$ cat src/rtl/bbox_ctrl_pkg.sv
// Shared types and constants for the bounding-box scan controller.
// Holds the FSM state encoding, CSR word addresses and STATUS bit positions.
package bbox_ctrl_pkg;

  typedef enum logic [2:0] {
    ST_IDLE,
    ST_LAUNCH,
    ST_WAIT_CLR,
    ST_RUN,
    ST_CAPTURE,
    ST_DONE,
    ST_ABORT,
    ST_TOUT
  } state_t;

  localparam logic [2:0] CSR_CTRL      = 3'd0;
  localparam logic [2:0] CSR_STATUS    = 3'd1;
  localparam logic [2:0] CSR_BBOX      = 3'd2;
  localparam logic [2:0] CSR_PEEK_ADDR = 3'd3;
  localparam logic [2:0] CSR_PEEK_DATA = 3'd4;
  localparam logic [2:0] CSR_CYCLES    = 3'd5;

  localparam int STAT_BUSY     = 0;
  localparam int STAT_DONE     = 1;
  localparam int STAT_TOUT     = 2;
  localparam int STAT_PEEK_ERR = 3;

  // The engine owns the memory port in every state from LAUNCH to ABORT.
  function automatic logic is_busy(input state_t s);
    return (s == ST_LAUNCH) || (s == ST_WAIT_CLR) || (s == ST_RUN) ||
           (s == ST_CAPTURE) || (s == ST_ABORT);
  endfunction

endpackage

$ cat src/rtl/bbox_ctrl_if.sv
// Avalon-MM style CSR bus between the HPS lightweight bridge and the controller.
// The host drives the master side; the controller exposes the slave side.
interface bbox_ctrl_if;
  logic [2:0]  csr_addr;
  logic        csr_wr;
  logic        csr_rd;
  logic [31:0] csr_wrdata;
  logic [31:0] csr_rddata;

  modport master (output csr_addr, output csr_wr, output csr_rd, output csr_wrdata,
                  input csr_rddata);
  modport slave  (input csr_addr, input csr_wr, input csr_rd, input csr_wrdata,
                  output csr_rddata);
endinterface

$ cat src/rtl/bbox_csr.sv
// CSR register file: status flags, result latch, peek address and the read mux.
// Decodes CTRL writes into a clear strobe and an accepted-go pulse for the FSM.
module bbox_csr
  import bbox_ctrl_pkg::*;
#(
  parameter int ADDR_W = 32,
  parameter int DATA_W = 16,
  parameter int CNT_W  = 32
) (
  input  logic              clk,
  input  logic              rst_n,
  bbox_ctrl_if.slave        bus,
  input  logic              busy,
  input  logic              set_done,
  input  logic              set_tout,
  input  logic [7:0]        xmin,
  input  logic [7:0]        xmax,
  input  logic [7:0]        ymin,
  input  logic [7:0]        ymax,
  input  logic [CNT_W-1:0]  cycles,
  input  logic [DATA_W-1:0] mem_rddata,
  output logic              go,
  output logic              irq,
  output logic [ADDR_W-1:0] peek_addr
);

  logic              done_reg, tout_reg, peek_err_reg, irq_reg;
  logic [31:0]       bbox_reg, rddata_reg, rd_next;
  logic [ADDR_W-1:0] peek_addr_reg;
  logic              ctrl_wr, clear, peek_busy_rd;

  assign ctrl_wr      = bus.csr_wr && (bus.csr_addr == CSR_CTRL);
  assign clear        = ctrl_wr && bus.csr_wrdata[1];
  assign go           = ctrl_wr && bus.csr_wrdata[0] && !busy;
  assign peek_busy_rd = bus.csr_rd && (bus.csr_addr == CSR_PEEK_DATA) && busy;

  assign irq            = irq_reg;
  assign peek_addr      = peek_addr_reg;
  assign bus.csr_rddata = rddata_reg;

  // Mux sees pre-write register values, so a read in the same cycle as a write returns old data.
  always_comb begin
    rd_next = '0;
    case (bus.csr_addr)
      CSR_STATUS: begin
        rd_next[STAT_BUSY]     = busy;
        rd_next[STAT_DONE]     = done_reg;
        rd_next[STAT_TOUT]     = tout_reg;
        rd_next[STAT_PEEK_ERR] = peek_err_reg;
      end
      CSR_BBOX:      rd_next = bbox_reg;
      CSR_PEEK_ADDR: rd_next = 32'(peek_addr_reg);
      CSR_PEEK_DATA: rd_next = busy ? '0 : 32'(mem_rddata);
      CSR_CYCLES:    rd_next = 32'(cycles);
      default:       rd_next = '0;
    endcase
  end

  always_ff @(posedge clk) begin
    if (!rst_n) begin
      done_reg      <= 1'b0;
      tout_reg      <= 1'b0;
      peek_err_reg  <= 1'b0;
      irq_reg       <= 1'b0;
      bbox_reg      <= '0;
      rddata_reg    <= '0;
      peek_addr_reg <= '0;
    end else begin
      if (clear || go) begin
        done_reg     <= 1'b0;
        tout_reg     <= 1'b0;
        peek_err_reg <= 1'b0;
      end
      if (clear)
        irq_reg <= 1'b0;
      // Completion events are ordered after clear so a coincident event is never lost.
      if (set_done) begin
        done_reg <= 1'b1;
        irq_reg  <= 1'b1;
        bbox_reg <= {xmax, xmin, ymax, ymin};
      end
      if (set_tout) begin
        tout_reg <= 1'b1;
        irq_reg  <= 1'b1;
      end
      if (peek_busy_rd)
        peek_err_reg <= 1'b1;
      if (bus.csr_wr && (bus.csr_addr == CSR_PEEK_ADDR))
        peek_addr_reg <= ADDR_W'(bus.csr_wrdata);
      if (bus.csr_rd)
        rddata_reg <= rd_next;
    end
  end

endmodule

$ cat src/rtl/bbox_ctrl.sv
// Sequences one boundingBox scan engine, counts scan cycles, aborts on timeout,
// and shares the single image-memory read port between the engine and host peeks.
module bbox_ctrl
  import bbox_ctrl_pkg::*;
#(
  parameter int ADDR_W         = 32,
  parameter int DATA_W         = 16,
  parameter int TIMEOUT_CYCLES = 40000,
  parameter int CNT_W          = 32
) (
  input  logic              clk,
  input  logic              rst_n,
  bbox_ctrl_if.slave        csr,
  output logic              irq,
  output logic              eng_rst_n,
  output logic              eng_start,
  input  logic              eng_done,
  input  logic [ADDR_W-1:0] eng_addr,
  output logic [DATA_W-1:0] eng_rddata,
  input  logic [7:0]        eng_xmin,
  input  logic [7:0]        eng_xmax,
  input  logic [7:0]        eng_ymin,
  input  logic [7:0]        eng_ymax,
  output logic [ADDR_W-1:0] mem_addr,
  input  logic [DATA_W-1:0] mem_rddata
);

  // Abort fires on the edge where the count steps onto TIMEOUT_CYCLES.
  localparam logic [CNT_W-1:0] TOUT_LAST = CNT_W'(TIMEOUT_CYCLES - 1);

  state_t            state_reg, state_next;
  logic [CNT_W-1:0]  cnt_reg;
  logic              busy, go, counting, timeout_hit;
  logic [ADDR_W-1:0] peek_addr;

  assign busy        = is_busy(state_reg);
  assign counting    = (state_reg == ST_LAUNCH) || (state_reg == ST_WAIT_CLR) ||
                       (state_reg == ST_RUN);
  assign timeout_hit = (cnt_reg >= TOUT_LAST);

  always_ff @(posedge clk) begin
    if (!rst_n)
      state_reg <= ST_IDLE;
    else
      state_reg <= state_next;
  end

  always_comb begin
    state_next = state_reg;
    case (state_reg)
      ST_IDLE, ST_DONE, ST_TOUT: if (go) state_next = ST_LAUNCH;
      ST_LAUNCH:   state_next = ST_WAIT_CLR;
      // A done level left over from the previous scan must fall before results are trusted.
      ST_WAIT_CLR: begin
        if (timeout_hit)    state_next = ST_ABORT;
        else if (!eng_done) state_next = ST_RUN;
      end
      ST_RUN: begin
        if (eng_done)         state_next = ST_CAPTURE;
        else if (timeout_hit) state_next = ST_ABORT;
      end
      ST_CAPTURE:  state_next = ST_DONE;
      ST_ABORT:    state_next = ST_TOUT;
      default:     state_next = ST_IDLE;
    endcase
  end

  always_ff @(posedge clk) begin
    if (!rst_n)
      cnt_reg <= '0;
    else if (go)
      cnt_reg <= '0;
    else if (counting && (cnt_reg != '1))
      cnt_reg <= cnt_reg + 1'b1;
  end

  assign eng_start  = (state_reg == ST_LAUNCH);
  assign eng_rst_n  = rst_n && (state_reg != ST_ABORT);
  assign mem_addr   = busy ? eng_addr : peek_addr;
  assign eng_rddata = busy ? mem_rddata : '0;

  bbox_csr #(
    .ADDR_W (ADDR_W),
    .DATA_W (DATA_W),
    .CNT_W  (CNT_W)
  ) u_csr (
    .clk        (clk),
    .rst_n      (rst_n),
    .bus        (csr),
    .busy       (busy),
    .set_done   (state_reg == ST_CAPTURE),
    .set_tout   (state_reg == ST_ABORT),
    .xmin       (eng_xmin),
    .xmax       (eng_xmax),
    .ymin       (eng_ymin),
    .ymax       (eng_ymax),
    .cycles     (cnt_reg),
    .mem_rddata (mem_rddata),
    .go         (go),
    .irq        (irq),
    .peek_addr  (peek_addr)
  );

endmodule

$ cat src/flat_wrapper.sv
// flat-port wrapper written by rule: the top's interface ports become plain ports
module bbox_ctrl_flat import bbox_ctrl_pkg::*;
#(
  parameter int ADDR_W         = 32,
  parameter int DATA_W         = 16,
  parameter int TIMEOUT_CYCLES = 40000,
  parameter int CNT_W          = 32
)
  (clk, rst_n, irq, eng_rst_n, eng_start, eng_done, eng_addr, eng_rddata, eng_xmin, eng_xmax, eng_ymin, eng_ymax, mem_addr, mem_rddata, csr_csr_addr, csr_csr_wr, csr_csr_rd, csr_csr_wrdata, csr_csr_rddata);
  bbox_ctrl_if csr_i ();
  input  logic clk;
  input  logic rst_n;
  output logic irq;
  output logic eng_rst_n;
  output logic eng_start;
  input  logic eng_done;
  input  logic [ADDR_W-1:0] eng_addr;
  output logic [DATA_W-1:0] eng_rddata;
  input  logic [7:0] eng_xmin;
  input  logic [7:0] eng_xmax;
  input  logic [7:0] eng_ymin;
  input  logic [7:0] eng_ymax;
  output logic [ADDR_W-1:0] mem_addr;
  input  logic [DATA_W-1:0] mem_rddata;
  input wire logic [$bits(csr_i.csr_addr)-1:0] csr_csr_addr;
  input wire logic [$bits(csr_i.csr_wr)-1:0] csr_csr_wr;
  input wire logic [$bits(csr_i.csr_rd)-1:0] csr_csr_rd;
  input wire logic [$bits(csr_i.csr_wrdata)-1:0] csr_csr_wrdata;
  output wire logic [$bits(csr_i.csr_rddata)-1:0] csr_csr_rddata;
  assign csr_i.csr_addr = csr_csr_addr;
  assign csr_i.csr_wr = csr_csr_wr;
  assign csr_i.csr_rd = csr_csr_rd;
  assign csr_i.csr_wrdata = csr_csr_wrdata;
  assign csr_csr_rddata = csr_i.csr_rddata;
  bbox_ctrl #(.ADDR_W(ADDR_W), .DATA_W(DATA_W), .TIMEOUT_CYCLES(TIMEOUT_CYCLES), .CNT_W(CNT_W)) u_core (.clk(clk), .rst_n(rst_n), .csr(csr_i), .irq(irq), .eng_rst_n(eng_rst_n), .eng_start(eng_start), .eng_done(eng_done), .eng_addr(eng_addr), .eng_rddata(eng_rddata), .eng_xmin(eng_xmin), .eng_xmax(eng_xmax), .eng_ymin(eng_ymin), .eng_ymax(eng_ymax), .mem_addr(mem_addr), .mem_rddata(mem_rddata));
endmodule
$ cat config.mk
export PLATFORM = ihp-sg13g2
export DESIGN_NAME = bbox_ctrl_flat
export DESIGN_NICKNAME = d
export VERILOG_FILES = /design/src/rtl/bbox_ctrl_pkg.sv /design/src/rtl/bbox_ctrl_if.sv /design/src/rtl/bbox_csr.sv /design/src/rtl/bbox_ctrl.sv /design/src/flat_wrapper.sv
export SDC_FILE = /design/constraint.sdc
export NUM_CORES = 1
export LEC_CHECK = 0
export ABC_CLOCK_PERIOD_IN_PS = 1280
export BUFFER_PORTS_ARGS = -buffer_cell sg13g2_buf_2
export CAP_MARGIN = 5
export CORE_MARGIN = 20
export CORE_UTILIZATION = 41
export CTS_CLUSTER_SIZE = 8
export DETAILED_ROUTE_END_ITERATION = 7
export GPL_TIMING_DRIVEN = 0
export PLACE_DENSITY = 0.67
export SKIP_LAST_GASP = 1
export SYNTH_ARGS = -nofsm -noshare
export SYNTH_HDL_FRONTEND = slang
export SYNTH_SLANG_ARGS = --single-unit
$ cat constraint.sdc
create_clock -name clk -period 1.28 [get_ports clk]
set_input_delay 0.064 -clock clk [delete_from_list [all_inputs] [get_ports clk]]
set_output_delay 0.064 -clock clk [all_outputs]
set_load 0.01 [all_outputs]
==> results of run 1 <==
cell usage after synthesis:
master	number	share of area [%]
dfrbpq_1	135	49
a21oi_1	74	4.9
nor2_1	73	3.9
mux2_1	68	9.1
nand2_1	60	3.2
and2_1	55	3.7
buf_1	43	2.3
nor3_1	40	2.7
nand2b_1	38	2.5
o21ai_1	38	2.5
a22oi_1	34	2.7
inv_1	29	1.2
buf_2	22	1.5
a221oi_1	18	1.9
nand3_1	17	1.1
xnor2_1	11	1.2
and3_1	9	0.84
nand4_1	9	0.72
nor4_1	9	0.72
xor2_1	9	0.96
buf_8	7	1.2
and4_1	5	0.53
buf_4	5	0.53
nor2b_1	5	0.33
nor3_2	4	0.48
a21o_1	3	0.28
nor2_2	2	0.16
or2_1	2	0.13
tiehi	1	0.053
worst reg2reg max path, delay by kind of cell, from the launching register on:
| family | cells | stage delay (ns) |
|---|---|---|
| and+or+nand+nor | 5 | 0.81 |
| DFF | 1 | 0.21 |
| muxes | 1 | 0.16 |
| buffers and inverters | 1 | 0.12 |
power breakdown:
group | switching (mW) | internal (mW)
Clock | 1.59 | 3.72
Sequential | 0.0481 | 5.85
Combinational | 1.02 | 1.34
Total | 2.65 | 10.9
worst max-delay path by stage:
stage | cells after the start | to | start
detailed placement | 11 | eng_rddata[13] | u_core.state_reg[0]
global route | 11 | eng_rddata[7] | u_core.state_reg[0]
global placement | 8 | u_core.cnt_reg[10] | u_core.cnt_reg[25]
CTS | 11 | eng_rddata[11] | u_core.state_reg[0]
finish | 11 | eng_rddata[7] | u_core.state_reg[0]
floorplan | 8 | u_core.cnt_reg[19] | u_core.cnt_reg[10]
layer usage:
layer	part of all wire [%]	GRT usage, %
Metal4	4.6	0.216
Metal3	46	18.5
Metal2	49	26.0
Metal5	0	0
cell type report:
cell class	count	area, um^2
fill	1546	11100
sequential	135	6640
multi-input combinational	583	6290
timing repair buffer	417	4750
clock buffer	49	1500
tie	135	980
buffer	69	815
inverter	29	158
clock inverter	7	38.1
cell families (layout without fill, tap and decap cells):
family	count (synthesis)	count (layout)	share of synthesized area (%)
AOI/OAI and AO/OA	167	167	12.4
xor gates and xnor gates	20	20	2.14
buffers and inverters	106	571	6.67
DFF	135	135	48.6
muxes	68	68	9.07
other	1	135	0.0534
and+or+nand+nor	328	328	21.0
what timing repair did:
item / in CTS / in global routing
hold buffers: 81 / 0
hold endpoints to repair: 80 / 0
endpoints found under the setup margin: 134 / 142
pin swaps: 28 / 29
setup buffers: 53 / 33
gates resized for setup: 99 / 73
==> impl_metrics.env, run 1 <==
export IMPL_cap_violations=0
export IMPL_fin_setup_tns_ns=-9.55
export IMPL_required_ns=1.22
export IMPL_cp_top_family="buffers and inverters"
export IMPL_crit_path_start_kind="register"
export IMPL_final_cell_mix="buf_2 (235), tiehi (135), buf_1 (123)"
export IMPL_grt_overflow=0
export IMPL_grt_use_total_pct=11.0
export IMPL_syn_inst=825
export IMPL_dp_cells=1214
export IMPL_nNetsFinal=1539
export IMPL_grt_pass1_vias=7986
export IMPL_rrSetupSlack_ns=-0.13
export IMPL_fin_ws_ns=-0.213
export IMPL_clk_latency_ns=0.37
export IMPL_rsz0062_at_grt="yes"
export IMPL_crit_type="register to output port"
export IMPL_cts_path_max_buffers=3
export IMPL_max_stage_delay_ns=0.17
export IMPL_avgViaCountPerCell=5.57
export IMPL_cp_cell_sequence="buf_2 > buf_8 > nor3_2 > a21oi_2 > buf_8 > buf_16 > buf_16 > buf_16 > buf_16 > and2_1 > buf_2"
export IMPL_powerDensity_nw_per_um2=640
export IMPL_whs_ns=0.0230
export IMPL_finalCritPeriodShare_pct=117
export IMPL_hold_depth=4
export IMPL_dp_hpwl_mm=30.8
export IMPL_row_count=47
export IMPL_wl_metal4_mm=1.94
export IMPL_netlist_area_um2=13600
export IMPL_end_kind="output port"
export IMPL_antenna_diode_count=0
export IMPL_drv_fanout=1
export IMPL_clkSlewWorstSetupHoldPaths_ns=0.02
export IMPL_fp_dieArea_um2=49300
export IMPL_cts_htree_levels=5
export IMPL_power_mw=13.6
export IMPL_ys_seq_area_share_pct=48.6
export IMPL_wl_per_cell_um=29.7
export IMPL_taps=0
export IMPL_setup_violations=87
export IMPL_die_w_um=222
export IMPL_die_h_um=222
export IMPL_slowest_stage="dfrbpq_1"
export IMPL_antenna_found_initial=0
export IMPL_clockRootBuffer="buf_8"
export IMPL_drc=0
export IMPL_hold_viol=0
export IMPL_area_delta_synth_final_pct=55.8
export IMPL_wl_metal3_mm=19.5
export IMPL_drive_gt1_share_pct=27.4
export IMPL_cts_sinks=135
export IMPL_final_antenna_net_count=0
export IMPL_hp_start="rst_n"
export IMPL_grt_pass1_wl_mm=60.0
export IMPL_timing_rr_start="u_core.cnt_reg[12]"
export IMPL_placed_area_um2=16800
export IMPL_tightest_slew_ns=0.414
export IMPL_drt_first_pass_iters=4
export IMPL_finalCriticalPeriod_ns=1.49
export IMPL_maxSlewViolCount=0
export IMPL_io_buffers=197
export IMPL_fin_util_pct=65.5
export IMPL_holdPathEnd="u_core.state_reg[0]"
export IMPL_layoutNonFillerInstCount=1424
export IMPL_avgSynthCellArea_um2=16.5
export IMPL_layout_commonest_cell="buf_2"
export IMPL_status="complete, but fails checks"
export IMPL_routed_wl_mm=42.4
export IMPL_power_static_leakage_nw=881
export IMPL_yosysWarnings=1
export IMPL_ys_types=29
export IMPL_grt_max_degree=17
export IMPL_wl_metal2_mm=20.9
export IMPL_start_util_pct=42.1
export IMPL_numCtsBuffers=49
export IMPL_reg2reg_depth=7
export IMPL_first_iter_violations=454
export IMPL_vdd_ir_drop_max_uv=16200
export IMPL_post_place_ws_ns=-0.429
export IMPL_fin_area_um2=21200
export IMPL_cts_tree="done"
export IMPL_violations="max-fanout violations, negative setup slack"
export IMPL_crit_top_cell="buf_16"
export IMPL_holdCritPathClass="primary input to register"
export IMPL_worstReg2RegEnd="u_core.cnt_reg[19]"
export IMPL_fmax_ghz=0.670
export IMPL_globalplace_congestion=0.624
export IMPL_ios=203
export IMPL_skew_ns=0.00532
export IMPL_arrival_ns=1.43
export IMPL_vias=7930
export IMPL_coreArea_um2=32300
export IMPL_ys_ff_latch=135
export IMPL_critPathBufInv=8
export IMPL_cp_max_fo=8
export IMPL_maxSlewHeadroom_pct=83.5
Note: power is estimated with default switching activity, not from simulation.
==> run 2, diff against run 1 <==
--- a/config.mk
+++ b/config.mk
@@ -10,6 +10,7 @@
 export CAP_MARGIN = 5
 export CORE_MARGIN = 20
 export CORE_UTILIZATION = 41
+export CTS_BUF_LIST = sg13g2_buf_2 sg13g2_buf_4 sg13g2_buf_8
 export CTS_CLUSTER_SIZE = 8
 export DETAILED_ROUTE_END_ITERATION = 7
 export GPL_TIMING_DRIVEN = 0
==> impl_metrics.env, run 2 (same netlist as run 1, synthesis figures left out) <==
export IMPL_status="complete, but fails checks"
export IMPL_violations="max-fanout violations, negative setup slack"
export IMPL_maxSlewHeadroom_pct=84.6
export IMPL_drt_first_pass_iters=4
export IMPL_fmax_ghz=0.715
export IMPL_grt_max_degree=17
export IMPL_pwr_share_comb_pct=17.8
export IMPL_row_count=47
export IMPL_vias=7647
export IMPL_finalCriticalPeriod_ns=1.40
export IMPL_fp_dieArea_um2=49300
export IMPL_power_mw=12.3
export IMPL_wl_metal3_mm=19.3
export IMPL_skew_ns=0.00940
export IMPL_fin_ws_ns=-0.118
export IMPL_grt_pass1_wl_mm=57.7
export IMPL_wl_metal4_mm=1.50
export IMPL_taps=0
export IMPL_cap_violations=0
export IMPL_first_iter_violations=390
export IMPL_p_switching_mw=2.44
export IMPL_required_ns=1.22
export IMPL_final_cell_mix="buf_2 (228), tiehi (135), buf_1 (123)"
export IMPL_post_place_ws_ns=-0.429
export IMPL_grt_overflow=0
export IMPL_die_h_um=222
export IMPL_placed_area_um2=16800
export IMPL_cts_path_max_buffers=3
export IMPL_globalplace_congestion=0.624
export IMPL_wl_per_cell_um=29.3
export IMPL_routed_wl_mm=40.6
export IMPL_io_buffers=197
export IMPL_grt_pass1_vias=7757
export IMPL_coreArea_um2=32300
export IMPL_crit_path_start_kind="register"
export IMPL_antenna_diode_count=0
export IMPL_clkSlewWorstSetupHoldPaths_ns=0.03
export IMPL_crit_type="register to output port"
export IMPL_drc=0
export IMPL_cp_max_fo=8
export IMPL_rsz0062_at_grt="yes"
export IMPL_p_int_mw=9.90
export IMPL_dp_hpwl_mm=30.8
export IMPL_clockRootBuffer="buf_8"
export IMPL_numCtsBuffers=49
export IMPL_grt_use_total_pct=10.6
export IMPL_avgViaCountPerCell=5.51
export IMPL_tightest_slew_ns=0.386
export IMPL_power_static_leakage_nw=906
export IMPL_antenna_found_initial=0
export IMPL_maxSlewViolCount=0
export IMPL_powerDensity_nw_per_um2=605
export IMPL_cts_htree_levels=5
export IMPL_die_w_um=222
export IMPL_wl_metal2_mm=19.8
export IMPL_cts_tree="done"
export IMPL_hold_viol=0
export IMPL_holdCritPathClass="primary input to register"
export IMPL_power_frac_clock_pct=34.3
export IMPL_ios=203
export IMPL_finalCritPeriodShare_pct=109
export IMPL_nNetsFinal=1502
export IMPL_drive_gt1_share_pct=28.6
export IMPL_end_kind="output port"
export IMPL_whs_ns=0.0240
export IMPL_drv_fanout=1
export IMPL_multi_input_area_um2=6360
export IMPL_layout_commonest_cell="buf_2"
export IMPL_area_delta_synth_final_pct=50.0
export IMPL_switching_share_pct=19.7
export IMPL_cts_sinks=135
export IMPL_seqPwrFrac_pct=47.8
export IMPL_clk_latency_ns=0.31
export IMPL_arrival_ns=1.33
export IMPL_num_fill_cells=1624
export IMPL_seqCellArea_um2=6640
export IMPL_fin_area_um2=20400
export IMPL_vdd_ir_drop_max_uv=14400
export IMPL_final_antenna_net_count=0
export IMPL_start_util_pct=42.1
export IMPL_setup_violations=83
## run 2: area by class of cell
cell class	count	share of cell area [%]
plain buffers	68	4.08
flip-flops and latches	135	32.6
clock buffers	49	5.67
clock inverters	7	0.187
repair buffers	381	20.7
multi-input cells	583	31.2
tie cells	135	4.81
inverters	29	0.774
## run 2: power by group through the flow
stage                     Clock (mW)  Combinational (mW)  Sequential [mW]
after detailed placement           0                1.54             5.94
after global placement             0                1.46             5.94
final                           4.24                2.20             5.91
after CTS                       4.26                2.07             5.90
after floorplan                    0               0.839             5.94
after global routing            4.46                2.34             5.91
## run 2: worst max-delay path, cell delays in order (launching register included)
cell      delay (ns)
dfrbpq_1        0.17
buf_2           0.08
buf_8           0.08
nor3_2          0.09
a21oi_2         0.06
buf_8           0.10
buf_16          0.08
buf_16          0.08
buf_16          0.07
buf_16          0.07
and2_1          0.07
buf_2           0.09
## run 2: per-stage QoR
step | cells | setup TNS [ns] | util (%)
after floorplan | 959 | 0 | -
after global placement | 1156 | -3.28 | 50.6
after detailed placement | 1214 | -42.45 | 51.9
after CTS | 1356 | -5.10 | 60.7
after global routing | 1387 | -11.90 | 63.1
final | 1387 | -4.96 | 63.1
## run 2: repair_timing
item,CTS,global route
hold buffers,45,5
gates cloned,0,0
setup buffers,45,33
pin swaps,32,43
endpoints found under the hold margin,45,5
setup endpoints to repair,135,143
gates resized for setup,108,71
## run 2: metal layers
metal,vias to the layer above,share of wire [%],track usage (%)
Metal5,-,0.0074,0
Metal4,2,3.7,0.243
Metal3,227,48,18.4
Metal2,3475,49,24.2
Metal1,3943,-,-
## run 2: path summary, 6_finish.rpt
path	start	to	slack [ns]	cells after the start
max	u_core.state_reg[0]	eng_rddata[14]	-0.12	11
min	csr_csr_rd	u_core.u_csr.bus.csr_rddata[1]	0.02	4
max reg2reg	u_core.cnt_reg[26]	u_core.cnt_reg[5]	-0.08	10
min reg2reg	u_core.u_csr.bus.csr_rddata[26]	u_core.u_csr.bus.csr_rddata[26]	0.30	2
==> run 3, diff against run 2 <==
--- a/config.mk
+++ b/config.mk
@@ -5,6 +5,7 @@
 export SDC_FILE = /design/constraint.sdc
 export NUM_CORES = 1
 export LEC_CHECK = 0
+export ABC_AREA = 1
 export ABC_CLOCK_PERIOD_IN_PS = 1280
 export BUFFER_PORTS_ARGS = -buffer_cell sg13g2_buf_2
 export CAP_MARGIN = 5
==> impl_metrics.env, run 3 <==
export IMPL_status="complete, but fails checks"
export IMPL_violations="max-fanout violations, negative setup slack"
export IMPL_finalCritPeriodShare_pct=162
export IMPL_max_stage_delay_ns=0.19
export IMPL_ys_seq_area_share_pct=50.3
export IMPL_power_static_leakage_nw=800
export IMPL_syn_inst=912
export IMPL_cp_max_fo=8
export IMPL_wl_per_cell_um=30.4
export IMPL_cp_cell_sequence="nand3_1 > nor3_2 > nand4_1 > nor3_2 > nand3_1 > nor3_2 > nand3_1 > nor3_2 > nand3_1 > buf_4 > nand2_2 > buf_8 > buf_16 > nand2_2 > a21oi_2"
export IMPL_antenna_found_initial=0
export IMPL_fin_ws_ns=-0.794
export IMPL_clkSlewWorstSetupHoldPaths_ns=0.03
export IMPL_drt_first_pass_iters=5
export IMPL_coreArea_um2=31000
export IMPL_hold_viol=0
export IMPL_die_h_um=219
export IMPL_rsz0062_at_grt="yes"
export IMPL_layoutNonFillerInstCount=1513
export IMPL_synth_most_common_cell="a21oi_1"
export IMPL_cts_htree_levels=5
export IMPL_fmax_ghz=0.482
export IMPL_seqCellArea_um2=6620
export IMPL_fin_area_um2=21000
export IMPL_numCtsBuffers=49
export IMPL_globalplace_congestion=0.579
export IMPL_fin_util_pct=67.7
export IMPL_powerDensity_nw_per_um2=853
export IMPL_fin_setup_tns_ns=-27.73
export IMPL_end_kind="register"
export IMPL_cts_tree="done"
export IMPL_whs_ns=0.0247
export IMPL_tightest_slew_ns=0.350
export IMPL_io_buffers=201
export IMPL_ys_top_cells_by_area="dfrbpq_1 (50%), a21oi_1 (12%), o21ai_1 (7.9%)"
export IMPL_clk_latency_ns=0.31
export IMPL_grt_use_total_pct=12.4
export IMPL_power_frac_clock_pct=24.1
export IMPL_placed_area_um2=16400
export IMPL_maxSlewViolCount=0
export IMPL_num_fill_cells=1503
export IMPL_routed_wl_mm=46.0
export IMPL_grt_overflow=0
export IMPL_multi_input_area_um2=5840
export IMPL_dp_hpwl_mm=34.2
export IMPL_area_delta_synth_final_pct=59.9
export IMPL_grt_pass1_vias=8525
export IMPL_wl_metal2_mm=22.6
export IMPL_finalCriticalPeriod_ns=2.07
export IMPL_ys_types=27
export IMPL_crit_type="register to register"
export IMPL_synth_top_cell_by_area="dfrbpq_1"
export IMPL_pwr_share_comb_pct=38.4
export IMPL_first_iter_violations=497
export IMPL_switching_share_pct=27.2
export IMPL_antenna_diode_count=0
export IMPL_setup_violations=82
export IMPL_post_place_ws_ns=-1.27
export IMPL_routed_top_layer="Metal5"
export IMPL_die_w_um=219
export IMPL_final_antenna_net_count=0
export IMPL_p_int_mw=13.0
export IMPL_maxSlewHeadroom_pct=86.1
export IMPL_vdd_ir_drop_max_uv=11500
export IMPL_vias=8645
export IMPL_slowest_stage="dfrbpq_2"
export IMPL_crit_path_start_kind="register"
export IMPL_cap_violations=0
export IMPL_fp_dieArea_um2=48000
export IMPL_cts_sinks=135
export IMPL_required_ns=1.45
export IMPL_avgViaCountPerCell=5.71
export IMPL_seqPwrFrac_pct=37.5
export IMPL_clockRootBuffer="buf_8"
export IMPL_grt_pass1_wl_mm=65.5
export IMPL_drc=0
export IMPL_holdCritPathClass="primary input to register"
export IMPL_netlist_area_um2=13100
export IMPL_arrival_ns=2.25
export IMPL_critPathBufInv=3
export IMPL_skew_ns=0.00770
export IMPL_ys_ff_latch=135
export IMPL_wl_metal4_mm=3.59
export IMPL_avgSynthCellArea_um2=14.4
export IMPL_taps=0
export IMPL_yosysTopAreaCellShare_pct=50.3
export IMPL_grt_max_degree=17
export IMPL_dp_cells=1308
export IMPL_final_cell_mix="buf_2 (215), buf_1 (143), tiehi (135)"
export IMPL_p_switching_mw=4.88
export IMPL_nNetsFinal=1626
export IMPL_wl_metal3_mm=19.6
export IMPL_layout_commonest_cell="buf_2"
export IMPL_row_count=46
export IMPL_cp_top_family="simple AND/OR/NAND/NOR gates"
export IMPL_drive_gt1_share_pct=29.7
export IMPL_cts_path_max_buffers=3
export IMPL_yosysWarnings=1
export IMPL_power_mw=17.9
export IMPL_synthTopCellsByCount="a21oi_1 (173), dfrbpq_1 (135), inv_1 (125)"
export IMPL_synth_ff_type="dfrbpq_1"
export IMPL_start_util_pct=42.3
export IMPL_ios=203
export IMPL_drv_fanout=1
## run 3: cell count changes after synthesis, sizes merged, moves of 13 or more
cell	delta
nand3	+15
and2	-53
buf	-15
nor3	-21
inv	+96
a22oi	-13
nand2	+22
a21oi	+106
nand2b	-35
nor2b	+21
o21ai	+77
mux2	-68
## run 3: area by class of cell
| cell class | instances | area share [%] |
|---|---|---|
| sequential | 135 | 31.5 |
| multi-input combinational | 589 | 27.8 |
| timing repair buffer | 410 | 22.8 |
| clock buffer | 51 | 5.59 |
| tie | 135 | 4.66 |
| buffer | 61 | 4.09 |
| inverter | 125 | 3.29 |
| clock inverter | 7 | 0.181 |
## run 3: logic make-up (layout without fill, tap and decap cells)
logic type	Yosys count	count (layout)	synth area share (%)
compound gates	330	330	23.9
simple gates	252	252	16.0
buf+inv	187	654	8.91
flops	135	135	50.3
xor+xnor	7	7	0.774
other cells	1	135	0.0553
## run 3: power groups by stage
stage / clock, mW / combinational (mW) / sequential (mW)
3_3_place_gp: 0 / 3.42 / 6.74
3_5_place_dp: 0 / 3.77 / 6.76
2_1_floorplan: 0 / 1.85 / 6.70
6_report: 4.32 / 6.88 / 6.72
5_1_grt: 4.52 / 7.31 / 6.76
4_1_cts: 4.29 / 5.25 / 6.72
## run 3: layer usage
metal	global-route usage, %	up-vias
Metal3	19.4	408
Metal4	1.31	9
Metal1	-	4253
Metal2	30.3	3975
Metal5	0	-
## run 3: timing repair
item / CTS / global route
endpoints found under the setup margin: 143 / 137
pin swaps: 20 / 31
setup buffers: 80 / 26
hold endpoints to repair: 71 / 0
hold buffers: 71 / 0
gates resized for setup: 134 / 119
## run 3: final timing paths
| path | slack (ns) | cells past startpoint | startpoint | end |
|---|---|---|---|---|
| max | -0.79 | 15 | u_core.cnt_reg[1] | u_core.cnt_reg[11] |
| min | 0.02 | 3 | mem_rddata[10] | u_core.u_csr.bus.csr_rddata[10] |
| max reg2reg | -0.79 | 15 | u_core.cnt_reg[1] | u_core.cnt_reg[11] |
| min reg2reg | 0.29 | 2 | u_core.u_csr.bbox_reg[20] | u_core.u_csr.bbox_reg[20] |
## run 3: tightest hold or removal path: stages
cell and delay [ns]:
buf_2 0.07, a221oi_1 0.07, a21oi_1 0.06
